[src/rtl/fc_layer_seq_if.sv]
// Stream bundle for the fully-connected neuron sequencer: the activation
// input stream and the result output stream. The producer/consumer side
// uses the master modport; the sequencer uses the slave modport.
interface fc_layer_seq_if #(
  parameter int WIDTH = 8,
  parameter int ZW    = 23
);
  logic             in_valid;
  logic             in_ready;
  logic [WIDTH-1:0] in_data;
  logic             in_last;
  logic             out_valid;
  logic             out_ready;
  logic [ZW-1:0]    out_data;

  modport master (
    output in_valid, in_data, in_last, out_ready,
    input  in_ready, out_valid, out_data
  );

  modport slave (
    input  in_valid, in_data, in_last, out_ready,
    output in_ready, out_valid, out_data
  );
endinterface

[src/rtl/fc_layer_seq.sv]
// Sequencer for one combinational fully-connected neuron.
// Collects an IN-element activation frame one beat at a time, holds it on
// layer_x while the neuron's adder tree settles (a multicycle path of SETTLE
// cycles), then captures layer_z into a result register that drains over a
// valid/ready stream. Loading the next frame overlaps draining the previous
// result; a finished frame waits in SETTLE until the result slot is free.
module fc_layer_seq #(
  parameter int WIDTH  = 8,
  parameter int IN     = 128,
  parameter int SETTLE = 4,
  localparam int ZW    = WIDTH*2 + $clog2(IN)
) (
  input  logic                    clk,
  input  logic                    rst_n,
  input  logic                    flush,
  fc_layer_seq_if.slave           bus,
  output logic signed [WIDTH-1:0] layer_x [0:IN-1],
  input  logic [ZW-1:0]           layer_z,
  output logic                    busy,
  output logic                    frame_err
);

  localparam int CW = $clog2(IN);
  localparam logic [CW-1:0] LAST_IDX    = CW'(IN - 1);
  localparam logic [3:0]    SETTLE_INIT = 4'(SETTLE - 1);

  typedef enum logic {
    ST_LOAD,
    ST_SETTLE
  } state_t;

  state_t        state;
  logic [CW-1:0] count;
  logic [3:0]    settle_cnt;
  logic          out_valid_q;
  logic [ZW-1:0] out_data_q;

  assign bus.out_valid = out_valid_q;
  assign bus.out_data  = out_data_q;
  assign bus.in_ready  = (state == ST_LOAD) && !flush;
  assign busy          = (state == ST_SETTLE) || (count != '0);

  // Frame loading, settle countdown, result capture and the output slot handshake.
  always_ff @(posedge clk or negedge rst_n) begin
    if (!rst_n) begin
      state       <= ST_LOAD;
      count       <= '0;
      settle_cnt  <= '0;
      out_valid_q <= 1'b0;
      out_data_q  <= '0;
      frame_err   <= 1'b0;
      for (int i = 0; i < IN; i++) begin
        layer_x[i] <= '0;
      end
    end else if (flush) begin
      state       <= ST_LOAD;
      count       <= '0;
      settle_cnt  <= '0;
      out_valid_q <= 1'b0;
      frame_err   <= 1'b0;
    end else begin
      if (out_valid_q && bus.out_ready) begin
        out_valid_q <= 1'b0;
      end
      case (state)
        ST_LOAD: begin
          if (bus.in_valid) begin
            layer_x[count] <= bus.in_data;
            if (bus.in_last || (count == LAST_IDX)) begin
              count      <= '0;
              settle_cnt <= SETTLE_INIT;
              state      <= ST_SETTLE;
              // Error when in_last arrives early or the frame fills without it.
              if (bus.in_last != (count == LAST_IDX)) begin
                frame_err <= 1'b1;
              end
              // A short frame leaves no stale activations in the tail.
              if (bus.in_last) begin
                for (int i = 0; i < IN; i++) begin
                  if (i > int'(count)) begin
                    layer_x[i] <= '0;
                  end
                end
              end
            end else begin
              count <= count + 1'b1;
            end
          end
        end
        ST_SETTLE: begin
          if (settle_cnt != '0) begin
            settle_cnt <= settle_cnt - 1'b1;
          end else if (!out_valid_q || bus.out_ready) begin
            out_data_q  <= layer_z;
            out_valid_q <= 1'b1;
            state       <= ST_LOAD;
          end
        end
        default: state <= ST_LOAD;
      endcase
    end
  end

endmodule

[src/flat_wrapper.sv]
// flat-port wrapper written by rule: the top's interface ports become plain ports
module fc_layer_seq_flat 
#(
  parameter int WIDTH  = 8,
  parameter int IN     = 128,
  parameter int SETTLE = 4,
  localparam int ZW    = WIDTH*2 + $clog2(IN)
)
  (clk, rst_n, flush, layer_x, layer_z, busy, frame_err, bus_in_valid, bus_in_data, bus_in_last, bus_out_ready, bus_in_ready, bus_out_valid, bus_out_data);
  fc_layer_seq_if #(.WIDTH(WIDTH), .ZW((WIDTH*2 + $clog2(IN)))) bus_i ();
  input  logic clk;
  input  logic rst_n;
  input  logic flush;
  output logic signed [WIDTH-1:0] layer_x[0:IN-1];
  input  logic [ZW-1:0] layer_z;
  output logic busy;
  output logic frame_err;
  input wire logic [$bits(bus_i.in_valid)-1:0] bus_in_valid;
  input wire logic [$bits(bus_i.in_data)-1:0] bus_in_data;
  input wire logic [$bits(bus_i.in_last)-1:0] bus_in_last;
  input wire logic [$bits(bus_i.out_ready)-1:0] bus_out_ready;
  output wire logic [$bits(bus_i.in_ready)-1:0] bus_in_ready;
  output wire logic [$bits(bus_i.out_valid)-1:0] bus_out_valid;
  output wire logic [$bits(bus_i.out_data)-1:0] bus_out_data;
  assign bus_i.in_valid = bus_in_valid;
  assign bus_i.in_data = bus_in_data;
  assign bus_i.in_last = bus_in_last;
  assign bus_i.out_ready = bus_out_ready;
  assign bus_in_ready = bus_i.in_ready;
  assign bus_out_valid = bus_i.out_valid;
  assign bus_out_data = bus_i.out_data;
  fc_layer_seq #(.WIDTH(WIDTH), .IN(IN), .SETTLE(SETTLE)) u_core (.clk(clk), .rst_n(rst_n), .flush(flush), .bus(bus_i), .layer_x(layer_x), .layer_z(layer_z), .busy(busy), .frame_err(frame_err));
endmodule
[config.mk]
export PLATFORM = ihp-sg13g2
export DESIGN_NAME = fc_layer_seq_flat
export DESIGN_NICKNAME = d
export VERILOG_FILES = /design/src/rtl/fc_layer_seq_if.sv /design/src/rtl/fc_layer_seq.sv /design/src/flat_wrapper.sv
export SDC_FILE = /design/constraint.sdc
export NUM_CORES = 2
export LEC_CHECK = 0
export BUFFER_PORTS_ARGS = -buffer_cell sg13g2_buf_2
export CELL_PAD_IN_SITES_DETAIL_PLACEMENT = 2
export CELL_PAD_IN_SITES_GLOBAL_PLACEMENT = 2
export CORE_MARGIN = 20
export CORE_UTILIZATION = 25
export DETAILED_ROUTE_END_ITERATION = 8
export PLACE_DENSITY_LB_ADDON = 0.15
export SKIP_CTS_REPAIR_TIMING = 1
export SYNTH_ARGS = -nofsm -noshare
export SYNTH_HDL_FRONTEND = slang
export SYNTH_SLANG_ARGS = --single-unit
export TNS_END_PERCENT = 10
[constraint.sdc]
create_clock -name clk -period 2.6 [get_ports clk]
set_input_delay 0.52 -clock clk [delete_from_list [all_inputs] [get_ports clk]]
set_output_delay 0.52 -clock clk [all_outputs]
set_load 0.01 [all_outputs]
[ihp-sg13g2_excerpts/config.mk]
# Excerpt of ihp-sg13g2/config.mk
# A value set with ?= is a default, which the design's own settings replace.
export DONT_USE_CELLS += \
sg13g2_lgcp_1 \
sg13g2_sighold \
sg13g2_slgcp_1 \
sg13g2_dfrbp_2
export MIN_ROUTING_LAYER    ?= Metal2
export MAX_ROUTING_LAYER    ?= Metal5
[ihp-sg13g2_excerpts/tech.lef]
# Excerpt of ihp-sg13g2/lef/sg13g2_tech.lef
LAYER Metal2
  TYPE ROUTING ;
  DIRECTION VERTICAL ;
  PITCH 0.48 ;
  WIDTH 0.20 ;
END Metal2
LAYER Metal3
  TYPE ROUTING ;
  DIRECTION HORIZONTAL ;
  PITCH 0.42 ;
  WIDTH 0.20 ;
END Metal3
LAYER Metal4
  TYPE ROUTING ;
  DIRECTION VERTICAL ;
  PITCH 0.48 ;
  WIDTH 0.20 ;
END Metal4
LAYER Metal5
  TYPE ROUTING ;
  DIRECTION HORIZONTAL ;
  PITCH 0.42 ;
  WIDTH 0.20 ;
END Metal5
# Excerpt of ihp-sg13g2/lef/sg13g2_stdcell.lef
SITE CoreSite
  CLASS CORE ;
  SIZE 0.48 BY 3.78 ;
END CoreSite
[ihp-sg13g2_excerpts/setRC.tcl]
# Excerpt of ihp-sg13g2/setRC.tcl
# Resistance in kohm and capacitance in pF, per um of wire. Final timing uses extracted values instead.
set_layer_rc -layer Metal2 -resistance 2.53519E-03 -capacitance 1.69121E-04
set_layer_rc -layer Metal3 -resistance 1.54329E-03 -capacitance 1.82832E-04
set_layer_rc -layer Metal4 -resistance 6.31424E-04 -capacitance 1.66454E-04
set_layer_rc -layer Metal5 -resistance 6.84051E-04 -capacitance 8.57431E-05
set_wire_rc -signal -resistance 2.07259E-03 -capacitance 1.73072E-04
set_wire_rc -clock -resistance 2.48603E-03 -capacitance 1.44812E-04
[ihp-sg13g2_excerpts/cells.lib]
/* An excerpt, not the whole library; the values are those that the flow read. It holds, for a
   selection of cell families, the type with the most total area after synthesis. It also covers
   part of the worst setup path after layout. Delay tables are given for some arcs of that path.
   Everything else is left out. */
/* ihp-sg13g2/lib/sg13g2_stdcell_typ_1p20V_25C.lib */
library (sg13g2_stdcell_typ_1p20V_25C) {
  delay_model : table_lookup;
  capacitive_load_unit (1,pf);
  leakage_power_unit : "1pW";
  time_unit : "1ns";
  voltage_unit : "1V";
  nom_temperature : 25;
  nom_voltage : 1.2;
  operating_conditions (sg13g2_stdcell_typ_1p20V_25C) {
    process : 1;
    temperature : 25;
    voltage : 1.2;
  }
  lu_table_template (TIMING_DELAY_7x7ds1) {
    variable_1 : input_net_transition;
    variable_2 : total_output_net_capacitance;
  }
  cell (sg13g2_a21oi_1) {
    area : 9.072;
    cell_leakage_power : 114.477;
    pin (Y) {
      direction : "output";
      function : "!((A1*A2)+B1)";
    }
    pin (A1) {
      direction : "input";
      capacitance : 0.00301392;
      rise_capacitance : 0.00298592;
      fall_capacitance : 0.00304192;
    }
    pin (A2) {
      direction : "input";
      capacitance : 0.00304949;
      rise_capacitance : 0.00309582;
      fall_capacitance : 0.00300316;
    }
    pin (B1) {
      direction : "input";
      capacitance : 0.00287829;
      rise_capacitance : 0.0029488;
      fall_capacitance : 0.00280779;
    }
  }
  cell (sg13g2_buf_1) {
    area : 7.2576;
    pin (X) {
      direction : "output";
      function : "A";
      timing () {
        related_pin : "A";
        timing_sense : positive_unate;
        timing_type : combinational;
        cell_rise (TIMING_DELAY_7x7ds1) {
          index_1 ("0.0186, 0.0966, 0.174, 0.3294, 0.6408, 1.263, 2.5074");
          index_2 ("0.001, 0.0234, 0.039, 0.0648, 0.108, 0.18, 0.3");
          values ( \
            "0.0497009, 0.115315, 0.158891, 0.230819, 0.350969, 0.551218, 0.884669", \
            "0.0829743, 0.149228, 0.192875, 0.26469, 0.385024, 0.585176, 0.91895", \
            "0.103788, 0.170779, 0.214343, 0.286279, 0.406452, 0.606907, 0.940268", \
            "0.132908, 0.202704, 0.246186, 0.317797, 0.437829, 0.63809, 0.971759", \
            "0.172056, 0.249008, 0.292117, 0.363637, 0.483223, 0.683356, 1.01661", \
            "0.224761, 0.315172, 0.358203, 0.429152, 0.5489, 0.747993, 1.08054", \
            "0.295565, 0.406667, 0.45348, 0.525325, 0.64542, 0.845755, 1.1786" \
          );
        }
      }
    }
    pin (A) {
      direction : "input";
      capacitance : 0.00226339;
      rise_capacitance : 0.00229273;
      fall_capacitance : 0.00223405;
    }
  }
  cell (sg13g2_dfrbpq_1) {
    area : 48.9888;
    cell_leakage_power : 510.516;
    pin (Q) {
      direction : "output";
      function : "IQ";
      timing () {
        related_pin : "CLK";
        timing_sense : non_unate;
        timing_type : rising_edge;
        cell_rise (TIMING_DELAY_7x7ds1) {
          index_1 ("0.0186, 0.0966, 0.174, 0.3294, 0.6408, 1.263, 2.5074");
          index_2 ("0.001, 0.0234, 0.039, 0.0648, 0.108, 0.18, 0.3");
          values ( \
            "0.156312, 0.221556, 0.264872, 0.336742, 0.456284, 0.655461, 0.98727", \
            "0.193883, 0.259702, 0.303134, 0.374646, 0.494267, 0.693571, 1.02603", \
            "0.219552, 0.28525, 0.328671, 0.400172, 0.519756, 0.718981, 1.05283", \
            "0.258003, 0.323679, 0.367198, 0.438686, 0.558207, 0.75734, 1.0894", \
            "0.313349, 0.378983, 0.422406, 0.494019, 0.613563, 0.812697, 1.14462", \
            "0.389671, 0.455303, 0.498808, 0.570266, 0.689911, 0.889149, 1.22102", \
            "0.492522, 0.55849, 0.601935, 0.673454, 0.793027, 0.992345, 1.32417" \
          );
        }
      }
    }
    pin (CLK) {
      direction : "input";
      capacitance : 0.00276968;
      rise_capacitance : 0.00296935;
      fall_capacitance : 0.00253673;
    }
    pin (D) {
      direction : "input";
      capacitance : 0.00141962;
      rise_capacitance : 0.00140953;
      fall_capacitance : 0.00142972;
    }
    pin (RESET_B) {
      direction : "input";
      capacitance : 0.00508666;
      rise_capacitance : 0.00509659;
      fall_capacitance : 0.00507838;
    }
    ff (IQ,IQN) {
      clear : "RESET_B'";
      clocked_on : "CLK";
      next_state : "D";
    }
  }
  cell (sg13g2_nand2_1) {
    area : 7.2576;
    cell_leakage_power : 81.2456;
    pin (Y) {
      direction : "output";
      function : "!(A*B)";
      timing () {
        related_pin : "B";
        timing_sense : negative_unate;
        timing_type : combinational;
        cell_fall (TIMING_DELAY_7x7ds1) {
          index_1 ("0.0186, 0.0966, 0.174, 0.3294, 0.6408, 1.263, 2.5074");
          index_2 ("0.001, 0.0234, 0.039, 0.0648, 0.108, 0.18, 0.3");
          values ( \
            "0.0350609, 0.128175, 0.191859, 0.297118, 0.473446, 0.766725, 1.25585", \
            "0.0596944, 0.16506, 0.229528, 0.335047, 0.5114, 0.805367, 1.2942", \
            "0.0739712, 0.196359, 0.264002, 0.370969, 0.547623, 0.84148, 1.33094", \
            "0.0923331, 0.247586, 0.323694, 0.43819, 0.618674, 0.913244, 1.40263", \
            "0.116725, 0.327295, 0.421046, 0.55329, 0.750662, 1.05624, 1.54838", \
            "0.151386, 0.445147, 0.56843, 0.735453, 0.970356, 1.31214, 1.83084", \
            "0.202186, 0.606791, 0.781096, 1.00635, 1.30755, 1.72415, 2.31785" \
          );
        }
      }
    }
    pin (A) {
      direction : "input";
      capacitance : 0.00288593;
      rise_capacitance : 0.00292764;
      fall_capacitance : 0.00284422;
    }
    pin (B) {
      direction : "input";
      capacitance : 0.00297812;
      rise_capacitance : 0.00309603;
      fall_capacitance : 0.0028602;
    }
  }
}
== Word-level counts from Yosys, hierarchy flattened ==
Cells that the tools add are included.
Cells by class
  equal/unequal tests: 6
  $lt $le $gt $ge: 129
  bitwise gates (word level): 4
  mux-type cells: 157
  add/subtract/negate cells: 2
  reduce and logical (&&, ||, !) cells: 18
Operators with widths (number)
  $mux W1016: 2
  $bwmux W1024: 1
  $mux W8: 128
  $gt A7 B7 Y1 const A: 64
  $gt A6 B7 Y1 const A: 32
  $gt A5 B7 Y1 const A: 16
  $demux W8 S7: 1
  $gt A4 B7 Y1 const A: 8
  $gt A3 B7 Y1 const A: 4
  $mux W7: 4
  $mux W4: 4
  $mux W1: 15
  $gt A2 B7 Y1 const A: 2
  $ne A3 B3 Y1 const B: 3
  $ge A8 B8 Y1 const B: 1
  $lt A8 B1 Y1 const B: 1
  $not A7 Y8: 1
  $pmux W4 S2: 1
  $reduce_and A4 Y1: 2
  $add A7 B1 Y7 const B: 1
  $eq A7 B7 Y1 const B: 1
  $gt A1 B7 Y1 const A: 1
  $reduce_bool A7 Y1: 1
  $reduce_and A3 Y1: 2
  other kinds (11): 20
Word-level totals
  word-level logic and storage cells: 450
  input bits: 37
  bits in registers: 1061
  output and inout port bits: 1051

== Logic depth before layout (Yosys ltp) ==
  depth after elaboration: 9
  gate-level depth with buffers: 11
  gate-level depth less buffers: 5

== Worst setup path before layout ==
No wires, ideal clock.
  path type: in2reg
  start point: input port bus_in_valid
  end point: register u_core.layer_x[376] in the netlist's numbering
  library setup time: 0.117 ns
  data arrival time: 1.408 ns
  buffers on the path: 3
  required time: 2.483 ns
  stages on the path: 8
  path slack: 1.075 ns
  cell sequence: nor2b_2 -> buf_8 -> nand2_1 -> buf_4 -> nor4_1 -> buf_2 -> mux2_1 -> and2_1
Between the ends
  word-level cells in the longest chain between the ends: 1
RTL lines
  from (decl): RTL line flat_wrapper.sv:18  | input wire logic [$bits(bus_i.in_valid)-1:0] bus_in_valid;
  $reduce_and A3 Y1 (no line)
  to (signal, indexed assignment): RTL line fc_layer_seq.sv:68  | layer_x[count] <= bus.in_data;
  to (decl): RTL line fc_layer_seq.sv:17  | output logic signed [WIDTH-1:0] layer_x [0:IN-1],
Every way passes these cells.
A chain may end at the register's enable or synchronous reset.

== Final worst setup path ==
  start point: register u_core.count[2]
  end point: register u_core.layer_x[287] in the netlist's numbering
Between the ends
  word-level cells in the longest chain between the ends: 9
  elaborated cells between the ends (all ways): 13
  classes of those cells: order compare: 3; eq/ne: 1; mux: 6; bitwise: 1; reduce/logical: 2
RTL lines
  from (decl): RTL line fc_layer_seq.sv:33  | logic [CW-1:0] count;
  from (signal assigned): RTL line fc_layer_seq.sv:86  | count <= count + 1'b1;
  $not A7 Y8 (implied by the code): RTL line fc_layer_seq.sv:68
  $ge A8 B8 Y1 (implied by the code) / $lt A8 B1 Y1 (equally long branches): RTL line fc_layer_seq.sv:68
  $logic_and A1 B1 Y1 (implied by the code): RTL line fc_layer_seq.sv:68
  $mux W8 (implied by the code): RTL line fc_layer_seq.sv:68
  $demux W8 S7: RTL line fc_layer_seq.sv:68
  $bwmux W1024: RTL line fc_layer_seq.sv:68
  $mux W8: RTL line fc_layer_seq.sv:80  | if (i > int'(count)) begin
  $mux W1016: RTL line fc_layer_seq.sv:78  | if (bus.in_last) begin
  $mux W1016 (*): RTL line fc_layer_seq.sv:69  | if (bus.in_last || (count == LAST_IDX)) begin
Mark *: on every way between the ends. The rest lies on a longest branch, timed or not.

== Use of the excerpt's cells after synthesis ==
Cells by type
  dfrbpq_1: number 1061, total area 51977.1 µm²
  nand2_1: number 1768, total area 12831.4 µm²
  a21oi_1: number 838, total area 7602.3 µm²
  buf_1: number 204, total area 1480.6 µm²
  other types (31): number 1308, total area 15087.3 µm²
  all cells: number 5179, total area 88978.7 µm²

== Cell delays on the worst setup path of the routed design ==
With extracted wires. A load is pins plus wire; the timer also models wire resistance, so a delay can differ from the table's value at that load.
Start of the path
  path type: reg2reg
  launch clock arrival: 0.4457 ns
Arc by arc
  dfrbpq_1: pins CLK->Q, transitions rise->rise, input wire delay 0.0000 ns, input transition 0.0301 ns, fanout 8, output load 0.0433 pF, arc delay 0.2815 ns, arrival at the output 0.7272 ns
  buf_1: pins A->X, transitions rise->rise, input wire delay 0.0001 ns, input transition 0.1804 ns, fanout 6, output load 0.0437 pF, arc delay 0.2282 ns, arrival at the output 0.9556 ns
  buf_1: pins A->X, transitions rise->rise, input wire delay 0.0008 ns, input transition 0.1832 ns, fanout 8, output load 0.0341 pF, arc delay 0.2025 ns, arrival at the output 1.1589 ns
  nand2b_1: pins B->Y, transitions rise->fall, input wire delay 0.0003 ns, input transition 0.1452 ns, fanout 3, output load 0.0141 pF, arc delay 0.1388 ns, arrival at the output 1.2980 ns
  nor4_1: pins D->Y, transitions fall->rise, input wire delay 0.0001 ns, input transition 0.1050 ns, fanout 2, output load 0.0214 pF, arc delay 0.3444 ns, arrival at the output 1.6425 ns
  buf_2: pins A->X, transitions rise->rise, input wire delay 0.0004 ns, input transition 0.4028 ns, fanout 7, output load 0.1027 pF, arc delay 0.3157 ns, arrival at the output 1.9586 ns
  nand2_1: pins B->Y, transitions rise->fall, input wire delay 0.0054 ns, input transition 0.2162 ns, fanout 8, output load 0.0768 pF, arc delay 0.4352 ns, arrival at the output 2.3991 ns
  mux2_1: pins S->X, transitions fall->rise, input wire delay 0.0053 ns, input transition 0.4466 ns, fanout 1, output load 0.0037 pF, arc delay 0.2225 ns, arrival at the output 2.6269 ns
  and2_1: pins B->X, transitions rise->rise, input wire delay 0.0000 ns, input transition 0.0391 ns, fanout 1, output load 0.0028 pF, arc delay 0.0844 ns, arrival at the output 2.7114 ns
End of the path
  data arrival time: 2.7114 ns
  required time: 2.9149 ns
  path slack: 0.2035 ns

==> metrics.md <==
| Metric | Value |
|---|---|
| Mapped Nets | 5,216 |
| Core region area | 353,800 um^2 |
| Yosys top cell area share | between 50 and 60% |
| Number of buffers added on ports | 1,087 |
| Number of global-route vias before repair | around 46,000 |
| Critical path fanouts, max | 8 |
| Seq/Total Area, Yosys | 58.42% |
| Reg2reg start | u_core.count[2]$_DFFE_PN0P_ |
| R2R setup slack | roughly 200 ps |
| Metal3 WL | ~180,000 um |
| Largest net degree at the start of global routing | 17 |
| Initial cell density of the core | 25.15% |
| Total negative setup slack | 0 ps |
| DRT antenna net count | 0 |
| Post-synth cell types | 35 |
| Initial DRC Count | between 1,500 and 2,000 |
| Clock buffer depth | 4 |
| DRT Metal2 WL | ~190,000 um |
| Unrepaired setup endpoints after global routing | no |
| Dpl cells | 6,313 |
| CTS Sinks | around 1,100 |
| Setup crit start kind | register |
| IO Count | 1,088 |
| Crit Reg-Reg Endpoint | u_core.layer_x[287]$_DFFE_PN0P_ |
| Hold path start | layer_z[5] |
| N_taps | 0 |
| Max_slew headroom | 68.55% |
| Post-route cell area | 106,400 um^2 |
| Mean Syn Cell Area | 17.18 um^2 |
| Slew @ Worst Pin | 788.7 ps |
| Clock skew | 19.50 ps |
| CTS root buf | buf_16 |
| Hold crit path type | in2reg |
| Final period util | 92.17% |
| Die Span Y | between 600 and 700 um |
| Peak supply drop | about 18 mV |
| Via density | ~6.4 |
| CTS tree | built |
| Final Wtd Congestion | 0.6035 |
| Top Layer Used | Metal5 |
| Cell area power density | 376.4 nW/um^2 |
| Worst-path clk slew | 30 ps |
| Dpl cell area | 97,890 um^2 |
| Max H-tree Level | 5 |
| FP Rows | 157 |
| Hpwl dp | 295,600 um |
| Critical Path RT | roughly 2900 ps |
| Routed wl Metal4 | 3126 um |
| Failing checks | fanout limit |
| Share of cells above drive strength 1 | around 22% |
| Grt ovf | 0 |
| Drt first pass iters | 5 |
| Final Hold Violating Endpoints | 0 |
| Setup violators final | 0 |
| Yosys warning total | 1 |
| Cells after Synth | a little over 5,000 |
| Worst setup path category | reg2reg |
| Multi-input gate area | between 30,000 and 40,000 um^2 |
| Filler Cell Count | 24,500 |
| Post-synth top area cell | dfrbpq_1 |
| Fin nets | ~6,500 |
| Die Area | around 410,000 um^2 |
| WL/cell | between 50 and 60 um |
| Critical Path Sink | u_core.layer_x[287]$_DFFE_PN0P_ |
| Worst-Skew Late Latency | 450 ps |
| Count of non-filler cells in the finished layout | 6,502 |
| Die width | 636.6 um |
| Max-fanout violation count | 1 |
| Fin util | 30.08% |
| Main area contributors after synthesis | dfrbpq_1 (58%), nand2_1 (14%), a21oi_1 (8.5%) |
| Slew Viols, Final | 0 |
| Area of the mapped netlist | about 89,000 um^2 |
| First-pass GRT wire length | ~490,000 um |
| Initial antenna violation count | 7 |
| DRT Wirelength | 366,100 um |
| #FFs+latches synth | 1,061 |
| CP Capture Type | register |
| Arr. time, crit path | 2710 ps |
| Status | finished with violations |
| R2R cell count | 8 |
| Highest Clock Rate | 0.4173 GHz |
| Reg area | roughly 52,000 um^2 |
| Max_cap viols | 0 |
| Min cycle time layout | 2397 ps |
| Via Count | approximately 42,000 |
| CP Launch Point | u_core.count[2]$_DFFE_PN0P_ |
| Cts bufs inserted | roughly 180 |
| Static Leak | 15.88 uW |
| # DRC | 0 |
| Area grow syn2layout | 19.60% |
| Gr usage total | 11.29% |
metrics by stage:
step	power, uW	hold WS [ps]	worst slack (ps)
global placement	24140	270.0	24.57
detailed placement	24140	281.7	-10.68
CTS	40200	69.13	-25.90
floorplan	23160	256.7	1075
global route	40970	97.24	11.68
finish	40060	269.8	203.5
worst min-delay path by stage:
stage          cells past startpoint  slack [ps]                            endpoint
6_report                           2         270  u_core.bus.out_data[5]$_DFFE_PN0P_
5_1_grt                            2         100  u_core.bus.out_data[2]$_DFFE_PN0P_
4_1_cts                            2          70  u_core.bus.out_data[2]$_DFFE_PN0P_
3_3_place_gp                       2         270    u_core.settle_cnt[3]$_DFFE_PN0P_
3_5_place_dp                       2         280     u_core.layer_x[647]$_DFFE_PN0P_
2_1_floorplan                      2         260    u_core.settle_cnt[3]$_DFFE_PN0P_
cells by family (layout without fill, tap and decap cells):
group | count (synthesis) | after routing | share of synthesized area, %
buffers and inverters | 642 | 1964 | 7.435
muxes | 200 | 200 | 4.078
other | 0 | 1 | 0
and+or+nand+nor | 2294 | 2294 | 19.81
DFF | 1061 | 1061 | 58.42
xor gates and xnor gates | 3 | 3 | 0.04894
AOI/OAI and AO/OA | 979 | 979 | 10.21
layer usage:
| layer | track usage [%] | vias to the layer above |
|---|---|---|
| Metal5 | 0 | - |
| Metal4 | 0.04732 | 10 |
| Metal3 | 19.59 | 371 |
| Metal2 | 26.03 | 21060 |
| Metal1 | - | 20290 |
worst max-delay path, stage by stage (launching register included):
cell and delay (ps):
dfrbpq_1 280, buf_1 230, buf_1 200, nand2b_1 140, nor4_1 340, buf_2 320, nand2_1 440, mux2_1 220
and2_1 80
report_power, final:
part	switching, uW	internal (uW)
clock	5630	10500
sequential	83.1	22400
combinational	1050	403
total	6760	33300
state kept, by name, indices dropped and copies added (netlist names):
register / cells
u_core.bus.out_data: 23
u_core.bus.out_valid: 1
u_core.count: 7
u_core.frame_err: 1
u_core.layer_x: 1024
u_core.settle_cnt: 4
u_core.state: 1
Yosys cell counts, drive strengths merged:
library cell  number
nand2           1771
dfrbpq          1061
a21oi            838
buf              633
and2             270
mux2             200
nand3             99
a22oi             82
nor2              80
o21ai             45
nand2b            18
nor4              17
a21o              11
nor3              11
inv                9
or2                9
nor2b              7
nand4              6
a221oi             3
and3               2
nand3b             2
xor2               2
and4               1
or3                1
xnor2              1
layout make-up:
class | count | share of cell area [%]
inverter | 9 | 0.04944
antenna | 1 | 0.005115
sequential | 1061 | 48.84
multi-input combinational | 3476 | 28.57
timing repair buffer | 1767 | 14.54
clock buffer | 188 | 7.993
cell usage in the layout, fill, tap and decap left out, types with 16 or more instances in the layout:
cell         n
a21oi_1    838
a22oi_1     82
and2_1     270
buf_1      545
buf_16     189
buf_2     1184
buf_4       18
buf_8       19
dfrbpq_1  1061
mux2_1     200
nand2_1   1767
nand2b_1    16
nand3_1     99
nor2_1      68
o21ai_1     45
No activity file was read; power rests on OpenSTA's default activity.
